--- src/rtl/seg7_pkg.sv ---
// seg7_pkg: shared definitions for the seven-segment capture block.
//   - SEG7_0 .. SEG7_F : active-low glyph patterns, bit6 = a ... bit0 = g
//   - seg7_state_e     : capture FSM states (ACQ, CNT, LOCK)
package seg7_pkg;

  localparam logic [6:0] SEG7_0 = 7'b0000001;
  localparam logic [6:0] SEG7_1 = 7'b1001111;
  localparam logic [6:0] SEG7_2 = 7'b0010010;
  localparam logic [6:0] SEG7_3 = 7'b0000110;
  localparam logic [6:0] SEG7_4 = 7'b1001100;
  localparam logic [6:0] SEG7_5 = 7'b0100100;
  localparam logic [6:0] SEG7_6 = 7'b0100000;
  localparam logic [6:0] SEG7_7 = 7'b0001111;
  localparam logic [6:0] SEG7_8 = 7'b0000000;
  localparam logic [6:0] SEG7_9 = 7'b0000100;
  localparam logic [6:0] SEG7_A = 7'b0001000;
  localparam logic [6:0] SEG7_B = 7'b1100000;
  localparam logic [6:0] SEG7_C = 7'b0110001;
  localparam logic [6:0] SEG7_D = 7'b1000010;
  localparam logic [6:0] SEG7_E = 7'b0110000;
  localparam logic [6:0] SEG7_F = 7'b0111000;

  typedef enum logic [1:0] {
    ACQ  = 2'd0,
    CNT  = 2'd1,
    LOCK = 2'd2
  } seg7_state_e;

endpackage

--- src/rtl/seg7_capture_if.sv ---
// seg7_capture_if: sample/result bundle of the seven-segment capture block.
//   sample_en          : sample strobe
//   seg_lsd / seg_msd  : active-low segment patterns of the low / high digit
//   value              : last locked value {msd nibble, lsd nibble}
//   locked             : capture FSM is in LOCK
//   new_valid          : one-cycle pulse on every entry into LOCK
//   err                : one-cycle pulse after a strobe with an invalid glyph
//   err_count          : saturating count of invalid strobes (0 when not built)
// Modports: master drives the samples and observes results, slave is the capture block.
interface seg7_capture_if;
  logic       sample_en;
  logic [6:0] seg_lsd;
  logic [6:0] seg_msd;
  logic [7:0] value;
  logic       locked;
  logic       new_valid;
  logic       err;
  logic [7:0] err_count;

  modport master (
    output sample_en, seg_lsd, seg_msd,
    input  value, locked, new_valid, err, err_count
  );

  modport slave (
    input  sample_en, seg_lsd, seg_msd,
    output value, locked, new_valid, err, err_count
  );
endinterface

--- src/rtl/seg7_digit_dec.sv ---
// seg7_digit_dec: combinational decode of one active-low 7-segment pattern
// back into its hex nibble.
//   seg_i : pattern, bit6 = a ... bit0 = g
//   nib_o : decoded nibble (4'h0 when the pattern is not a known glyph)
//   ok_o  : 1 when seg_i matches one of the 16 glyphs
module seg7_digit_dec
  import seg7_pkg::*;
(
  input  logic [6:0] seg_i,
  output logic [3:0] nib_o,
  output logic       ok_o
);

  // Pattern-to-nibble lookup; anything off the glyph table is invalid.
  always_comb begin
    nib_o = 4'h0;
    ok_o  = 1'b1;
    case (seg_i)
      SEG7_0:  nib_o = 4'h0;
      SEG7_1:  nib_o = 4'h1;
      SEG7_2:  nib_o = 4'h2;
      SEG7_3:  nib_o = 4'h3;
      SEG7_4:  nib_o = 4'h4;
      SEG7_5:  nib_o = 4'h5;
      SEG7_6:  nib_o = 4'h6;
      SEG7_7:  nib_o = 4'h7;
      SEG7_8:  nib_o = 4'h8;
      SEG7_9:  nib_o = 4'h9;
      SEG7_A:  nib_o = 4'hA;
      SEG7_B:  nib_o = 4'hB;
      SEG7_C:  nib_o = 4'hC;
      SEG7_D:  nib_o = 4'hD;
      SEG7_E:  nib_o = 4'hE;
      SEG7_F:  nib_o = 4'hF;
      default: begin
        nib_o = 4'h0;
        ok_o  = 1'b0;
      end
    endcase
  end

endmodule

--- src/rtl/seg7_capture.sv ---
// seg7_capture: reads a two-digit active-low 7-segment display back into an
// 8-bit value. A value is published only after STABLE_CNT consecutive identical
// valid strobes; strobes carrying an invalid glyph are flagged.
// Parameters:
//   STABLE_CNT : matching strobes required to lock (1..255), default 4
// Ports:
//   clk   : clock, rising edge
//   rst_n : asynchronous active-low reset
//   bus   : seg7_capture_if.slave (samples in, value/locked/new_valid/err/err_count out)
// Build option:
//   SEG7_CAPTURE_ERRCNT_EN : when defined, builds the saturating error counter;
//                            otherwise err_count is tied to 8'h00.
module seg7_capture
  import seg7_pkg::*;
#(
  parameter int unsigned STABLE_CNT = 4
)(
  input  logic           clk,
  input  logic           rst_n,
  seg7_capture_if.slave  bus
);

  localparam logic [7:0] STABLE_LIM = 8'(STABLE_CNT);

  logic [3:0]  lsd_nib;
  logic [3:0]  msd_nib;
  logic        lsd_ok;
  logic        msd_ok;
  logic [7:0]  cand;
  logic        ok;
  logic [7:0]  cnt_inc;

  seg7_state_e state_q, state_d;
  logic [7:0]  hold_q, hold_d;
  logic [7:0]  cnt_q, cnt_d;
  logic [7:0]  value_q, value_d;
  logic        locked_q, locked_d;
  logic        new_valid_q, new_valid_d;
  logic        err_q, err_d;

  seg7_digit_dec u_dec_lsd (
    .seg_i (bus.seg_lsd),
    .nib_o (lsd_nib),
    .ok_o  (lsd_ok)
  );

  seg7_digit_dec u_dec_msd (
    .seg_i (bus.seg_msd),
    .nib_o (msd_nib),
    .ok_o  (msd_ok)
  );

  assign cand    = {msd_nib, lsd_nib};
  assign ok      = lsd_ok & msd_ok;
  assign cnt_inc = cnt_q + 8'd1;

  // Capture FSM: an invalid strobe wins over everything, including a strobe
  // that would otherwise complete the count.
  always_comb begin
    state_d     = state_q;
    hold_d      = hold_q;
    cnt_d       = cnt_q;
    value_d     = value_q;
    new_valid_d = 1'b0;
    err_d       = 1'b0;
    if (bus.sample_en) begin
      if (!ok) begin
        state_d = ACQ;
        cnt_d   = 8'd0;
        err_d   = 1'b1;
      end else begin
        case (state_q)
          ACQ: begin
            hold_d = cand;
            cnt_d  = 8'd1;
            if (STABLE_LIM == 8'd1) begin
              state_d     = LOCK;
              value_d     = cand;
              new_valid_d = 1'b1;
            end else begin
              state_d = CNT;
            end
          end
          CNT: begin
            if (cand == hold_q) begin
              cnt_d = cnt_inc;
              if (cnt_inc == STABLE_LIM) begin
                state_d     = LOCK;
                value_d     = hold_q;
                new_valid_d = 1'b1;
              end else begin
                state_d = CNT;
              end
            end else begin
              // A different value restarts the count from this strobe.
              hold_d  = cand;
              cnt_d   = 8'd1;
              state_d = CNT;
            end
          end
          LOCK: begin
            if (cand == hold_q) begin
              state_d = LOCK;
            end else begin
              // value keeps the old lock until the new one completes.
              hold_d = cand;
              cnt_d  = 8'd1;
              if (STABLE_LIM == 8'd1) begin
                state_d     = LOCK;
                value_d     = cand;
                new_valid_d = 1'b1;
              end else begin
                state_d = CNT;
              end
            end
          end
          default: begin
            state_d = ACQ;
            cnt_d   = 8'd0;
          end
        endcase
      end
    end else begin
      state_d = state_q;
    end
    locked_d = (state_d == LOCK);
  end

  // FSM and output registers.
  always_ff @(posedge clk or negedge rst_n) begin
    if (!rst_n) begin
      state_q     <= ACQ;
      hold_q      <= 8'h00;
      cnt_q       <= 8'd0;
      value_q     <= 8'h00;
      locked_q    <= 1'b0;
      new_valid_q <= 1'b0;
      err_q       <= 1'b0;
    end else begin
      state_q     <= state_d;
      hold_q      <= hold_d;
      cnt_q       <= cnt_d;
      value_q     <= value_d;
      locked_q    <= locked_d;
      new_valid_q <= new_valid_d;
      err_q       <= err_d;
    end
  end

  assign bus.value     = value_q;
  assign bus.locked    = locked_q;
  assign bus.new_valid = new_valid_q;
  assign bus.err       = err_q;

`ifdef SEG7_CAPTURE_ERRCNT_EN
  logic [7:0] err_count_q, err_count_d;

  // Saturating error counter, advances on the same edge that raises err.
  always_comb begin
    if (err_d && (err_count_q != 8'hFF)) begin
      err_count_d = err_count_q + 8'd1;
    end else begin
      err_count_d = err_count_q;
    end
  end

  // Error counter register, cleared only by reset.
  always_ff @(posedge clk or negedge rst_n) begin
    if (!rst_n) begin
      err_count_q <= 8'h00;
    end else begin
      err_count_q <= err_count_d;
    end
  end

  assign bus.err_count = err_count_q;
`else
  assign bus.err_count = 8'h00;
`endif

endmodule

--- src/flat_wrapper.sv ---
// flat-port wrapper written by rule: the top's interface ports become plain ports
module seg7_capture_flat import seg7_pkg::*;
#(
  parameter int unsigned STABLE_CNT = 4
)
  (clk, rst_n, bus_sample_en, bus_seg_lsd, bus_seg_msd, bus_value, bus_locked, bus_new_valid, bus_err, bus_err_count);
  seg7_capture_if bus_i ();
  input  logic clk;
  input  logic rst_n;
  input wire logic [$bits(bus_i.sample_en)-1:0] bus_sample_en;
  input wire logic [$bits(bus_i.seg_lsd)-1:0] bus_seg_lsd;
  input wire logic [$bits(bus_i.seg_msd)-1:0] bus_seg_msd;
  output wire logic [$bits(bus_i.value)-1:0] bus_value;
  output wire logic [$bits(bus_i.locked)-1:0] bus_locked;
  output wire logic [$bits(bus_i.new_valid)-1:0] bus_new_valid;
  output wire logic [$bits(bus_i.err)-1:0] bus_err;
  output wire logic [$bits(bus_i.err_count)-1:0] bus_err_count;
  assign bus_i.sample_en = bus_sample_en;
  assign bus_i.seg_lsd = bus_seg_lsd;
  assign bus_i.seg_msd = bus_seg_msd;
  assign bus_value = bus_i.value;
  assign bus_locked = bus_i.locked;
  assign bus_new_valid = bus_i.new_valid;
  assign bus_err = bus_i.err;
  assign bus_err_count = bus_i.err_count;
  seg7_capture #(.STABLE_CNT(STABLE_CNT)) u_core (.clk(clk), .rst_n(rst_n), .bus(bus_i));
endmodule
--- config.mk ---
export PLATFORM = asap7
export DESIGN_NAME = seg7_capture_flat
export DESIGN_NICKNAME = d
export VERILOG_FILES = /design/src/rtl/seg7_pkg.sv /design/src/rtl/seg7_capture_if.sv /design/src/rtl/seg7_digit_dec.sv /design/src/rtl/seg7_capture.sv /design/src/flat_wrapper.sv
export SDC_FILE = /design/constraint.sdc
export NUM_CORES = 1
export LEC_CHECK = 0
export BUFFER_PORTS_ARGS = -buffer_cell BUFx4_ASAP7_75t_R
export CAP_MARGIN = 10
export CORE_UTILIZATION = 53
export CORNER = WC
export DETAILED_ROUTE_END_ITERATION = 7
export PLACE_DENSITY = 0.79
export REMOVE_ABC_BUFFERS = 1
export SLEW_MARGIN = 20
export SYNTH_ARGS = -nofsm -noshare
export SYNTH_HDL_FRONTEND = slang
export SYNTH_HIERARCHICAL = 1
export SYNTH_MINIMUM_KEEP_SIZE = 0
export SYNTH_SLANG_ARGS = --single-unit
--- constraint.sdc ---
# times in ps, capacitances in fF
create_clock -name clk -period 570 [get_ports clk]
set_input_delay 28.5 -clock clk [delete_from_list [all_inputs] [get_ports clk]]
set_output_delay 28.5 -clock clk [all_outputs]
set_load 1 [all_outputs]
==> metrics.md, run 1 <==
| Metric | Value |
|---|---|
| Outcome | complete, no violations |
| Synth top area share | 0.313 |
| Leakage | 554 nW |
| Die area | 103 sq um |
| Slew Limit Headroom | 0.420 |
| Final Slew Violations | 0 |
| Syn avg cell area | 0.126 sq um |
| GP Congestion | 0.581 |
| Seq/Total Area, Yosys | 0.313 |
| Detailed-placement wirelength estimate | 548 microns |
| Overflow after GRT | 0 |
| Inserted Diodes | 0 |
| Top FF cell, synth | DFFASRHQNx1 |
| Vias per inst | 6.62 |
| Flop2flop setup slack | 94 ps |
| Type of the worst setup path | input port to flip-flop |
| Crit path from | bus_seg_lsd[0] |
| P&R area growth vs syn | 26.0% |
| Largest net degree at the start of global routing | 30 |
| Pwr per Cell Area | 2350 mW/mm^2 |
| Ys Warns | 35 |
| Vias in the first global route | 2635 |
| M3 usage | 0.174 |
| CP Max Fanout | 7 |
| Skew final | 6.43 ps |
| Commonest cells post-synth | INVx1, DFFASRHQNx1, AND3x1 |
| Wire length per cell | 1.53 microns |
| Critical R2R Capture | u_core/bus.locked |
| Latest clock arrival within the worst-skew pair | 73 ps |
| Max Cap Viol | 0 |
| RR Startpoint | u_core/cnt_q[0] |
| Post-synthesis cell type count | 40 |
| Synth Cell Area | 35.1 sq um |
| Fraction of layout cells with a size suffix above 1 | 0.418 |
| Setup TNS | 0 ps |
| Mapped Cells | 278 |
| M2 Use GR | 0.175 |
| Via count | 2874 |
| Synth Register Bits | 29 |
| Number of buffers created by CTS | 5 |
| Clock sink count | 29 |
| FILL cells | 356 |
| Max Freq | 1870 MHz |
| Residual DRC | 0 |
| Initial Util | 0.554 |
| Rows | 29 |
| Peak supply drop | 0.000871 V |
| Setup ws final | 36.0 ps |
| M4 GRT Util | 0.0239 |
| GR peak layer | M2 |
| Post-route ant nets | 0 |
| Overall Power | 0.000104 W |
| Clock tree root buffer cell | BUFx2 |
| Endpoints failing hold | 0 |
| Minimum clock period | 534 ps |
| H-tree levels | 2 |
| Chip Height | 10.1 microns |
| Clk slew on worst S/H paths | 40 ps |
| Unrepaired setup endpoints after global routing | false |
| Type of the worst min-delay path | input port to flip-flop |
| Detailed Route WL | 665 microns |
| GRT Util Overall | 0.0828 |
| Setup Viol. Count Final | 0 |
| Worst setup endpoint | u_core/cnt_q[2] |
| Req. time, crit path | 611 ps |
| Slew @ Worst Pin | 185 ps |
| Initial DRC Count | 58 |
| Most numerous cell in the Yosys netlist | INVx1 |
| Final net count | 392 |
| Router iterations before antenna repair | 4 |
| First-pass GRT wire length | 1120 microns |
| Dominant cells by area after synthesis | DFFASRHQNx1, AND3x1, INVx1 |
| IO Count | 36 |
| TritonCTS clock tree | done |
| Critical Path Start Type | input port |
| Placeable Area | 63.4 sq um |
| IO Port Bufs | 27 |
| DP Worst Slack | -39.1 ps |
| Asr flop ratio synth | 1.00 |
| Max Root-Sink Buffers | 2 |
| Synth area leader | DFFASRHQNx1 |
| Die Wd | 10.1 microns |
| Reg2reg path depth | 6 |
| CP Data Arrival Time | 575 ps |
| Post-CTS resize count | 0 |
| Tcrit/Tclk final | 0.937 |
| Crit. End Element | flip-flop |
| Core Util, Final | 0.697 |
-- cell type report --
class | count | area [sq um] | area share
clock buffer | 8 | 0.919 | 0.0208
inverter | 44 | 2.13 | 0.0481
multi-input combinational | 190 | 20.9 | 0.472
sequential | 29 | 11.0 | 0.249
tap | 58 | 1.69 | 0.0382
tie | 37 | 1.62 | 0.0366
timing repair buffer | 68 | 6.01 | 0.136
-- kinds of logic (layout without fill, tap and decap cells) --
logic type | count (synthesis) | after routing | share of synthesized area
simple gates | 104 | 104 | 0.297
compound gates | 70 | 70 | 0.224
buf+inv | 57 | 120 | 0.0901
flops | 29 | 29 | 0.313
xor+xnor | 16 | 16 | 0.0731
other cells | 2 | 37 | 0.00249
-- worst max-delay path, cell delays in order --
cell and delay, ps:
BUFx4 38, BUFx2 33, INVx1 21, AND3x2 49
AO21x1 30, OA21x2 29, AO21x1 39, XNOR2x2 58
OR4x1 59, OR5x1 84, NAND2x1 49, AO221x1 56
-- stage by stage --
step | area, sq um | cells | hold WS [ps]
finish | 44.2 | 434 | 7.78
global route | 44.2 | 434 | 3.07
CTS | 44.2 | 434 | 6.20
detailed placement | 43.2 | 424 | 55.7
global placement | 43.2 | 424 | 55.2
floorplan | 35.6 | 300 | 0.252
-- how the worst min path moves through the flow --
stage | start | endpoint | slack, ps | depth (start not counted)
after floorplan | rst_n | u_core/bus.err | 0.3 | 0
after global placement | rst_n | u_core/bus.value[3] | 55 | 1
after detailed placement | rst_n | u_core/bus.value[3] | 56 | 1
after CTS | bus_sample_en | u_core/state_q[0] | 6 | 3
after global routing | bus_sample_en | u_core/state_q[0] | 3 | 3
final | bus_sample_en | u_core/state_q[0] | 8 | 3
-- repair_timing --
action                                 4_1_cts  5_1_grt
hold buffers                                 2        0
setup buffers                                0        0
endpoints found under the hold margin       29        0
-- metal layers --
metal / wire [microns] / part of all wire / vias up
M6: 0 / 0 / 0
M3: 340 / 0.51 / 165
M5: 24 / 0.036 / 0
M4: 60 / 0.090 / 22
M7: 0 / 0 / -
M1: - / - / 1152
M2: 239 / 0.36 / 1535
-- power breakdown --
group / internal [W] / leakage (nW) / switching [W] / total (W)
registers: 0.0000320 / 63.9 / 0.00000135 / 0.0000334
logic: 0.0000160 / 475 / 0.0000163 / 0.0000328
clock network: 0.0000219 / 15.6 / 0.0000156 / 0.0000375
total: 0.0000699 / 554 / 0.0000333 / 0.000104
-- placed cells by master (no fill, tap or decap), drive strengths merged, types with 9 or more instances in the layout --
master	count
DFFASRHQN	29
TIEHI	29
AND4	15
AND2	10
OA211	10
INV	44
NOR2	13
BUF	76
OR4	9
AND3	31
AO21	21
-- state kept, by name, summed over array words and instances (netlist names) --
register,flops
u_core/hold_q,8
u_core/state_q,2
u_core/bus.locked,1
u_core/bus.value,8
u_core/bus.new_valid,1
u_core/cnt_q,8
u_core/bus.err,1
Note: power is estimated with default switching activity, not from simulation.
==> run 2: changes to the inputs <==
--- a/config.mk
+++ b/config.mk
@@ -7,10 +7,11 @@
 export LEC_CHECK = 0
 export BUFFER_PORTS_ARGS = -buffer_cell BUFx4_ASAP7_75t_R
 export CAP_MARGIN = 10
-export CORE_UTILIZATION = 53
+export CORE_UTILIZATION = 54
 export CORNER = WC
+export CTS_BUF_LIST = BUFx4_ASAP7_75t_R BUFx8_ASAP7_75t_R
 export DETAILED_ROUTE_END_ITERATION = 7
-export PLACE_DENSITY = 0.79
+export PLACE_DENSITY = 0.8
 export REMOVE_ABC_BUFFERS = 1
 export SLEW_MARGIN = 20
 export SYNTH_ARGS = -nofsm -noshare
==> run 2 against run 1 <==
Hold slack got worse by 0.44 ps; largest power group unchanged; fmax increased by 1.1%; highest routed layer unchanged; final area barely moved; critical endpoint is now u_core/cnt_q[4].
==> metrics.md, run 2 (same netlist as run 1, synthesis figures left out) <==
| Metric | Value |
|---|---|
| Vias per inst | 6.57 (was 6.62) |
| Number of buffers created by CTS | 5 (unchanged) |
| Leakage | 557 nW (was 554 nW) |
| Slew @ Worst Pin | 190 ps (was 185 ps) |
| Req. time, crit path | 616 ps (was 611 ps) |
| Final Slew Violations | 0 (unchanged) |
| GRT Util Overall | 0.0799 (was 0.0828) |
| Post-CTS resize count | 0 (unchanged) |
| Unrepaired setup endpoints after global routing | false (unchanged) |
| Overflow after GRT | 0 (unchanged) |
| Type of the worst min-delay path | input port to flip-flop (unchanged) |
| TritonCTS clock tree | done (unchanged) |
| Final net count | 393 (was 392) |
| P&R area growth vs syn | 26.1% (was 26.0%) |
| Skew final | 3.79 ps (was 6.43 ps) |
| Most frequent cells in the layout | INVx1, BUFx2, BUFx4 (was INVx1, BUFx2, DFFASRHQNx1, TIEHIx1) |
| Slew Limit Headroom | 0.408 (was 0.420) |
| Tcrit/Tclk final | 0.926 (was 0.937) |
| Chip Height | 10.1 microns (about the same) |
| Endpoints failing hold | 0 (unchanged) |
| Type of the worst setup path | input port to flip-flop (unchanged) |
| Outcome | complete, no violations (unchanged) |
| Clock sink count | 29 (unchanged) |
| Detailed Route WL | 637 microns (was 665 microns) |
| Setup Viol. Count Final | 0 (unchanged) |
| Hold_buf cts | 2 (unchanged) |
| Most common cell after layout, fill and taps aside | INVx1 (unchanged) |
| Max Freq | 1890 MHz (was 1870 MHz) |
| Post-CTS setup buffer count | 0 (unchanged) |
| IO Count | 36 (unchanged) |
| M2 wire length | 224 microns (was 239 microns) |
| Residual DRC | 0 (unchanged) |
| First-pass GRT wire length | 1090 microns (was 1120 microns) |
| Router iterations before antenna repair | 4 (unchanged) |
| Vias in the first global route | 2620 (was 2635) |
| Inserted Diodes | 0 (unchanged) |
| GP Congestion | 0.547 (was 0.581) |
| Min Hold Slack | 7.34 ps (was 7.78 ps) |
| Minimum clock period | 528 ps (was 534 ps) |
| Wire length per cell | 1.46 microns (was 1.53 microns) |
| Overall Power | 0.000104 W (about the same) |
| Latest clock arrival within the worst-skew pair | 76 ps (was 73 ps) |
| Initial Util | 0.561 (was 0.554) |
| Max Root-Sink Buffers | 2 (unchanged) |
| Placeable Area | 62.6 sq um (was 63.4 sq um) |
| Pwr per Cell Area | 2350 mW/mm^2 (about the same) |
| Die Wd | 10.1 microns (about the same) |
| Post-route ant nets | 0 (unchanged) |
| Peak supply drop | 0.000727 V (was 0.000871 V) |
| Rows | 29 (unchanged) |
| Critical Path Start Type | input port (unchanged) |
| Clock tree root buffer cell | BUFx4 (was BUFx2) |
| Crit. End Element | flip-flop (unchanged) |
| WL M3 | 329 microns (was 340 microns) |
| CP Max Fanout | 7 (unchanged) |
| Fraction of layout cells with a size suffix above 1 | 0.419 (was 0.418) |
| Initial DRC Count | 56 (was 58) |
| DR WL M4 | 66 microns (was 60 microns) |
| FILL cells | 344 (was 356) |
| Die area | 101 sq um (was 103 sq um) |
| CP Data Arrival Time | 574 ps (was 575 ps) |
| IO Port Bufs | 27 (unchanged) |
| Via count | 2860 (was 2874) |
| H-tree levels | 2 (unchanged) |
| Max Cap Viol | 0 (unchanged) |
| Clk slew on worst S/H paths | 28 ps (was 40 ps) |
| Detailed-placement wirelength estimate | 522 microns (was 548 microns) |
| Largest net degree at the start of global routing | 30 (unchanged) |
run 2: power breakdown:
| part | leakage (nW) | switching, W | internal (W) |
|---|---|---|---|
| Clock | 15.6 | 0.0000154 | 0.0000219 |
| Sequential | 63.9 | 0.00000140 | 0.0000322 |
| Combinational | 478 | 0.0000162 | 0.0000165 |
| Total | 557 | 0.0000329 | 0.0000705 |
run 2: final cells by class:
class	instances	area [sq um]	share of cell area
inverters	44	2.13	0.0481
tie cells	37	1.62	0.0366
repair buffers	69	6.05	0.137
well taps	58	1.69	0.0382
multi-input cells	190	20.9	0.471
clock inverters	1	0.0583	0.00132
flip-flops and latches	29	11.0	0.248
clock buffers	7	0.860	0.0194
run 2: per-layer routing:
metal / global-route usage / up-vias / part of all wire
M1: - / 1154 / -
M2: 0.172 / 1495 / 0.35
M3: 0.173 / 192 / 0.52
M4: 0.0203 / 19 / 0.10
M5: 0.0211 / 0 / 0.027
M6: 0 / 0 / 0
M7: 0 / - / 0
run 2: worst paths after layout:
kind	startpoint	endpoint	slack (ps)	cells after the start
min reg2reg	u_core/bus.value[4]	u_core/bus.value[4]	83	1
min in group asynchronous	rst_n	u_core/bus.value[1]	37	3
max	bus_seg_msd[3]	u_core/cnt_q[4]	42	11
max in group asynchronous	rst_n	u_core/cnt_q[2]	488	3
max reg2reg	u_core/cnt_q[0]	u_core/bus.locked	105	6
min	bus_sample_en	u_core/state_q[0]	7	3
run 2: per-stage QoR:
step	setup slack, ps	cell area [sq um]	setup TNS [ps]	utilization	cells
global placement	-31.9	43.2	-670	0.690	425
detailed placement	-37.9	43.2	-765	0.690	425
global route	35.2	44.3	0	0.707	435
CTS	46.2	44.3	0	0.707	435
floorplan	-27.1	35.6	-128	-	300
finish	42.0	44.3	0	0.707	435
run 2: critical path: stages:
cell	delay (ps)
BUFx4	41
NOR2x1	33
AND4x2	57
OA21x2	35
OR2x2	31
OR4x1	35
XNOR2x2	59
OR4x1	68
OR5x1	81
NAND2x1	47
AO221x1	57
==> run 3: changes to the inputs <==
--- a/config.mk
+++ b/config.mk
@@ -12,7 +12,6 @@
 export CTS_BUF_LIST = BUFx4_ASAP7_75t_R BUFx8_ASAP7_75t_R
 export DETAILED_ROUTE_END_ITERATION = 7
 export PLACE_DENSITY = 0.8
-export REMOVE_ABC_BUFFERS = 1
 export SLEW_MARGIN = 20
 export SYNTH_ARGS = -nofsm -noshare
 export SYNTH_HDL_FRONTEND = slang
==> run 3 against run 2 <==
Die area did not move; first-iteration DRC count fell by 3.6%; power fell by 4.3%; cell count fell by 0.23%; global-route usage rose by 0.45 points; largest power group is now combinational logic; register-to-register slack got worse by 3 ps.
==> metrics.md, run 3 (same netlist as run 1, synthesis figures left out) <==
| Metric | Value |
|---|---|
| Latest clock arrival within the worst-skew pair | 77 ps (was 76 ps) |
| Critical R2R Capture | u_core/bus.locked (unchanged) |
| Type of the worst min-delay path | input port to flip-flop (unchanged) |
| RR Startpoint | u_core/cnt_q[0] (unchanged) |
| Core Util, Final | 0.704 (was 0.707) |
| Rows | 29 (unchanged) |
| Hold path depth | 3 (unchanged) |
| Post-CTS resize count | 0 (unchanged) |
| P&R area growth vs syn | 25.5% (was 26.1%) |
| Final Slew Violations | 0 (unchanged) |
| Max Cap Viol | 0 (unchanged) |
| Worst setup endpoint | u_core/cnt_q[1] (was u_core/cnt_q[4]) |
| Placeable Area | 62.6 sq um (unchanged) |
| Reg2reg path depth | 6 (unchanged) |
| Fraction of layout cells with a size suffix above 1 | 0.418 (was 0.419) |
| Critical Path Start Type | input port (unchanged) |
| Clock sink count | 29 (unchanged) |
| Max Freq | 1870 MHz (was 1890 MHz) |
| DP Worst Slack | -40.9 ps (was -37.9 ps) |
| IO Port Bufs | 27 (unchanged) |
| Type of the worst setup path | input port to flip-flop (unchanged) |
| Initial DRC Count | 54 (was 56) |
| M3 usage | 0.184 (was 0.173) |
| Outcome | complete, no violations (unchanged) |
| M4 GRT Util | 0.0231 (was 0.0203) |
| Final net count | 392 (was 393) |
| Setup Viol. Count Final | 0 (unchanged) |
| Chip Height | 10.1 microns (unchanged) |
| Overall Power | 0.0000996 W (was 0.000104 W) |
| Peak supply drop | 0.000709 V (was 0.000727 V) |
| Post-layout instance area | 44.1 sq um (was 44.3 sq um) |
| M2 Use GR | 0.177 (was 0.172) |
| Largest net degree at the start of global routing | 30 (unchanged) |
| Min Hold Slack | 9.23 ps (was 7.34 ps) |
| Router iterations before antenna repair | 4 (unchanged) |
| Initial Util | 0.561 (unchanged) |
| Die area | 101 sq um (unchanged) |
| Req. time, crit path | 615 ps (was 616 ps) |
| Slew Limit Headroom | 0.414 (was 0.408) |
| Setup ws final | 35.3 ps (was 42.0 ps) |
| Clock tree root buffer cell | BUFx4 (unchanged) |
| First-pass GRT wire length | 1140 microns (was 1090 microns) |
| FILL cells | 359 (was 344) |
| Detailed Route WL | 672 microns (was 637 microns) |
| Slew @ Worst Pin | 188 ps (was 190 ps) |
| H-tree levels | 2 (unchanged) |
| GP Congestion | 0.565 (was 0.547) |
| Post-CTS setup buffer count | 0 (unchanged) |
| DR WL M4 | 69 microns (was 66 microns) |
| TritonCTS clock tree | done (unchanged) |
| Via count | 2917 (was 2860) |
| Inserted Diodes | 0 (unchanged) |
| Die Wd | 10.1 microns (unchanged) |
| Post-route ant nets | 0 (unchanged) |
| Pwr per Cell Area | 2260 mW/mm^2 (was 2350 mW/mm^2) |
| Crit path from | bus_seg_msd[1] (was bus_seg_msd[3]) |
| Most common cell after layout, fill and taps aside | INVx1 (unchanged) |
| Residual DRC | 0 (unchanged) |
| Leakage | 550 nW (was 557 nW) |
| Tcrit/Tclk final | 0.938 (was 0.926) |
| GR peak layer | M3 (unchanged) |
| Wire length per cell | 1.55 microns (was 1.46 microns) |
| Vias in the first global route | 2715 (was 2620) |
| Overflow after GRT | 0 (unchanged) |
| Endpoints failing hold | 0 (unchanged) |
| Crit. End Element | flip-flop (unchanged) |
| Placed cell areas | 43.2 sq um (about the same) |
| GRT Util Overall | 0.0844 (was 0.0799) |
| Minimum clock period | 535 ps (was 528 ps) |
| WL M3 | 352 microns (was 329 microns) |
| Most frequent cells in the layout | INVx1, BUFx4, BUFx2 (was INVx1, BUFx2, BUFx4) |
| CP Data Arrival Time | 580 ps (was 574 ps) |
| Vias per inst | 6.72 (was 6.57) |
| M2 wire length | 233 microns (was 224 microns) |
| Max Root-Sink Buffers | 2 (unchanged) |
| Unrepaired setup endpoints after global routing | false (unchanged) |
| Detailed-placement wirelength estimate | 542 microns (was 522 microns) |
| Skew final | 5.11 ps (was 3.79 ps) |
| Flop2flop setup slack | 102 ps (was 105 ps) |
| CP Max Fanout | 7 (unchanged) |
| Number of buffers created by CTS | 5 (unchanged) |
| IO Count | 36 (unchanged) |
| Clk slew on worst S/H paths | 27 ps (was 28 ps) |
run 3: cell type report:
| class | instances | area [sq um] | share of cell area |
|---|---|---|---|
| multi-input cells | 190 | 20.9 | 0.474 |
| flip-flops and latches | 29 | 11.0 | 0.250 |
| repair buffers | 68 | 6.04 | 0.137 |
| inverters | 44 | 2.13 | 0.0483 |
| well taps | 58 | 1.69 | 0.0384 |
| tie cells | 37 | 1.62 | 0.0367 |
| clock buffers | 6 | 0.612 | 0.0139 |
| clock inverters | 2 | 0.117 | 0.00265 |
run 3: what timing repair did:
item	in CTS	in global routing
endpoints found under the setup margin	0	0
endpoints found under the hold margin	29	0
hold buffers	2	0
run 3: how the worst min path moves through the flow:
stage	startpoint	end	slack [ps]
4_1_cts	bus_sample_en	u_core/state_q[0]	8
3_5_place_dp	rst_n	u_core/hold_q[3]	56
5_1_grt	bus_sample_en	u_core/state_q[0]	8
6_report	bus_sample_en	u_core/state_q[0]	9
3_3_place_gp	rst_n	u_core/hold_q[2]	55
2_1_floorplan	rst_n	u_core/bus.err	0.3
run 3: per-stage QoR:
stage               TNS (ps)  std cells
floorplan                  0        313
global placement        -609        424
detailed placement      -708        424
CTS                        0        434
global route               0        434
finish                     0        434
run 3: power breakdown:
part           total (W)  internal, W  switching, W
Combinational  0.0000348    0.0000177     0.0000167
Clock          0.0000312    0.0000155     0.0000157
Sequential     0.0000335    0.0000321    0.00000133
run 3: worst max-delay path, cell delays in order:
cell	delay [ps]
BUFx4	39
BUFx3	33
INVx1	19
AND4x2	56
AO21x1	27
AO32x1	36
OR2x2	36
XNOR2x2	55
OR4x1	56
OR5x1	86
NAND2x1	51
AO221x1	56
run 3: per-layer routing:
metal | vias to the layer above | share of wire
M1 | 1152 | -
M2 | 1572 | 0.35
M3 | 176 | 0.52
M4 | 17 | 0.10
M5 | 0 | 0.024
M6 | 0 | 0
M7 | - | 0
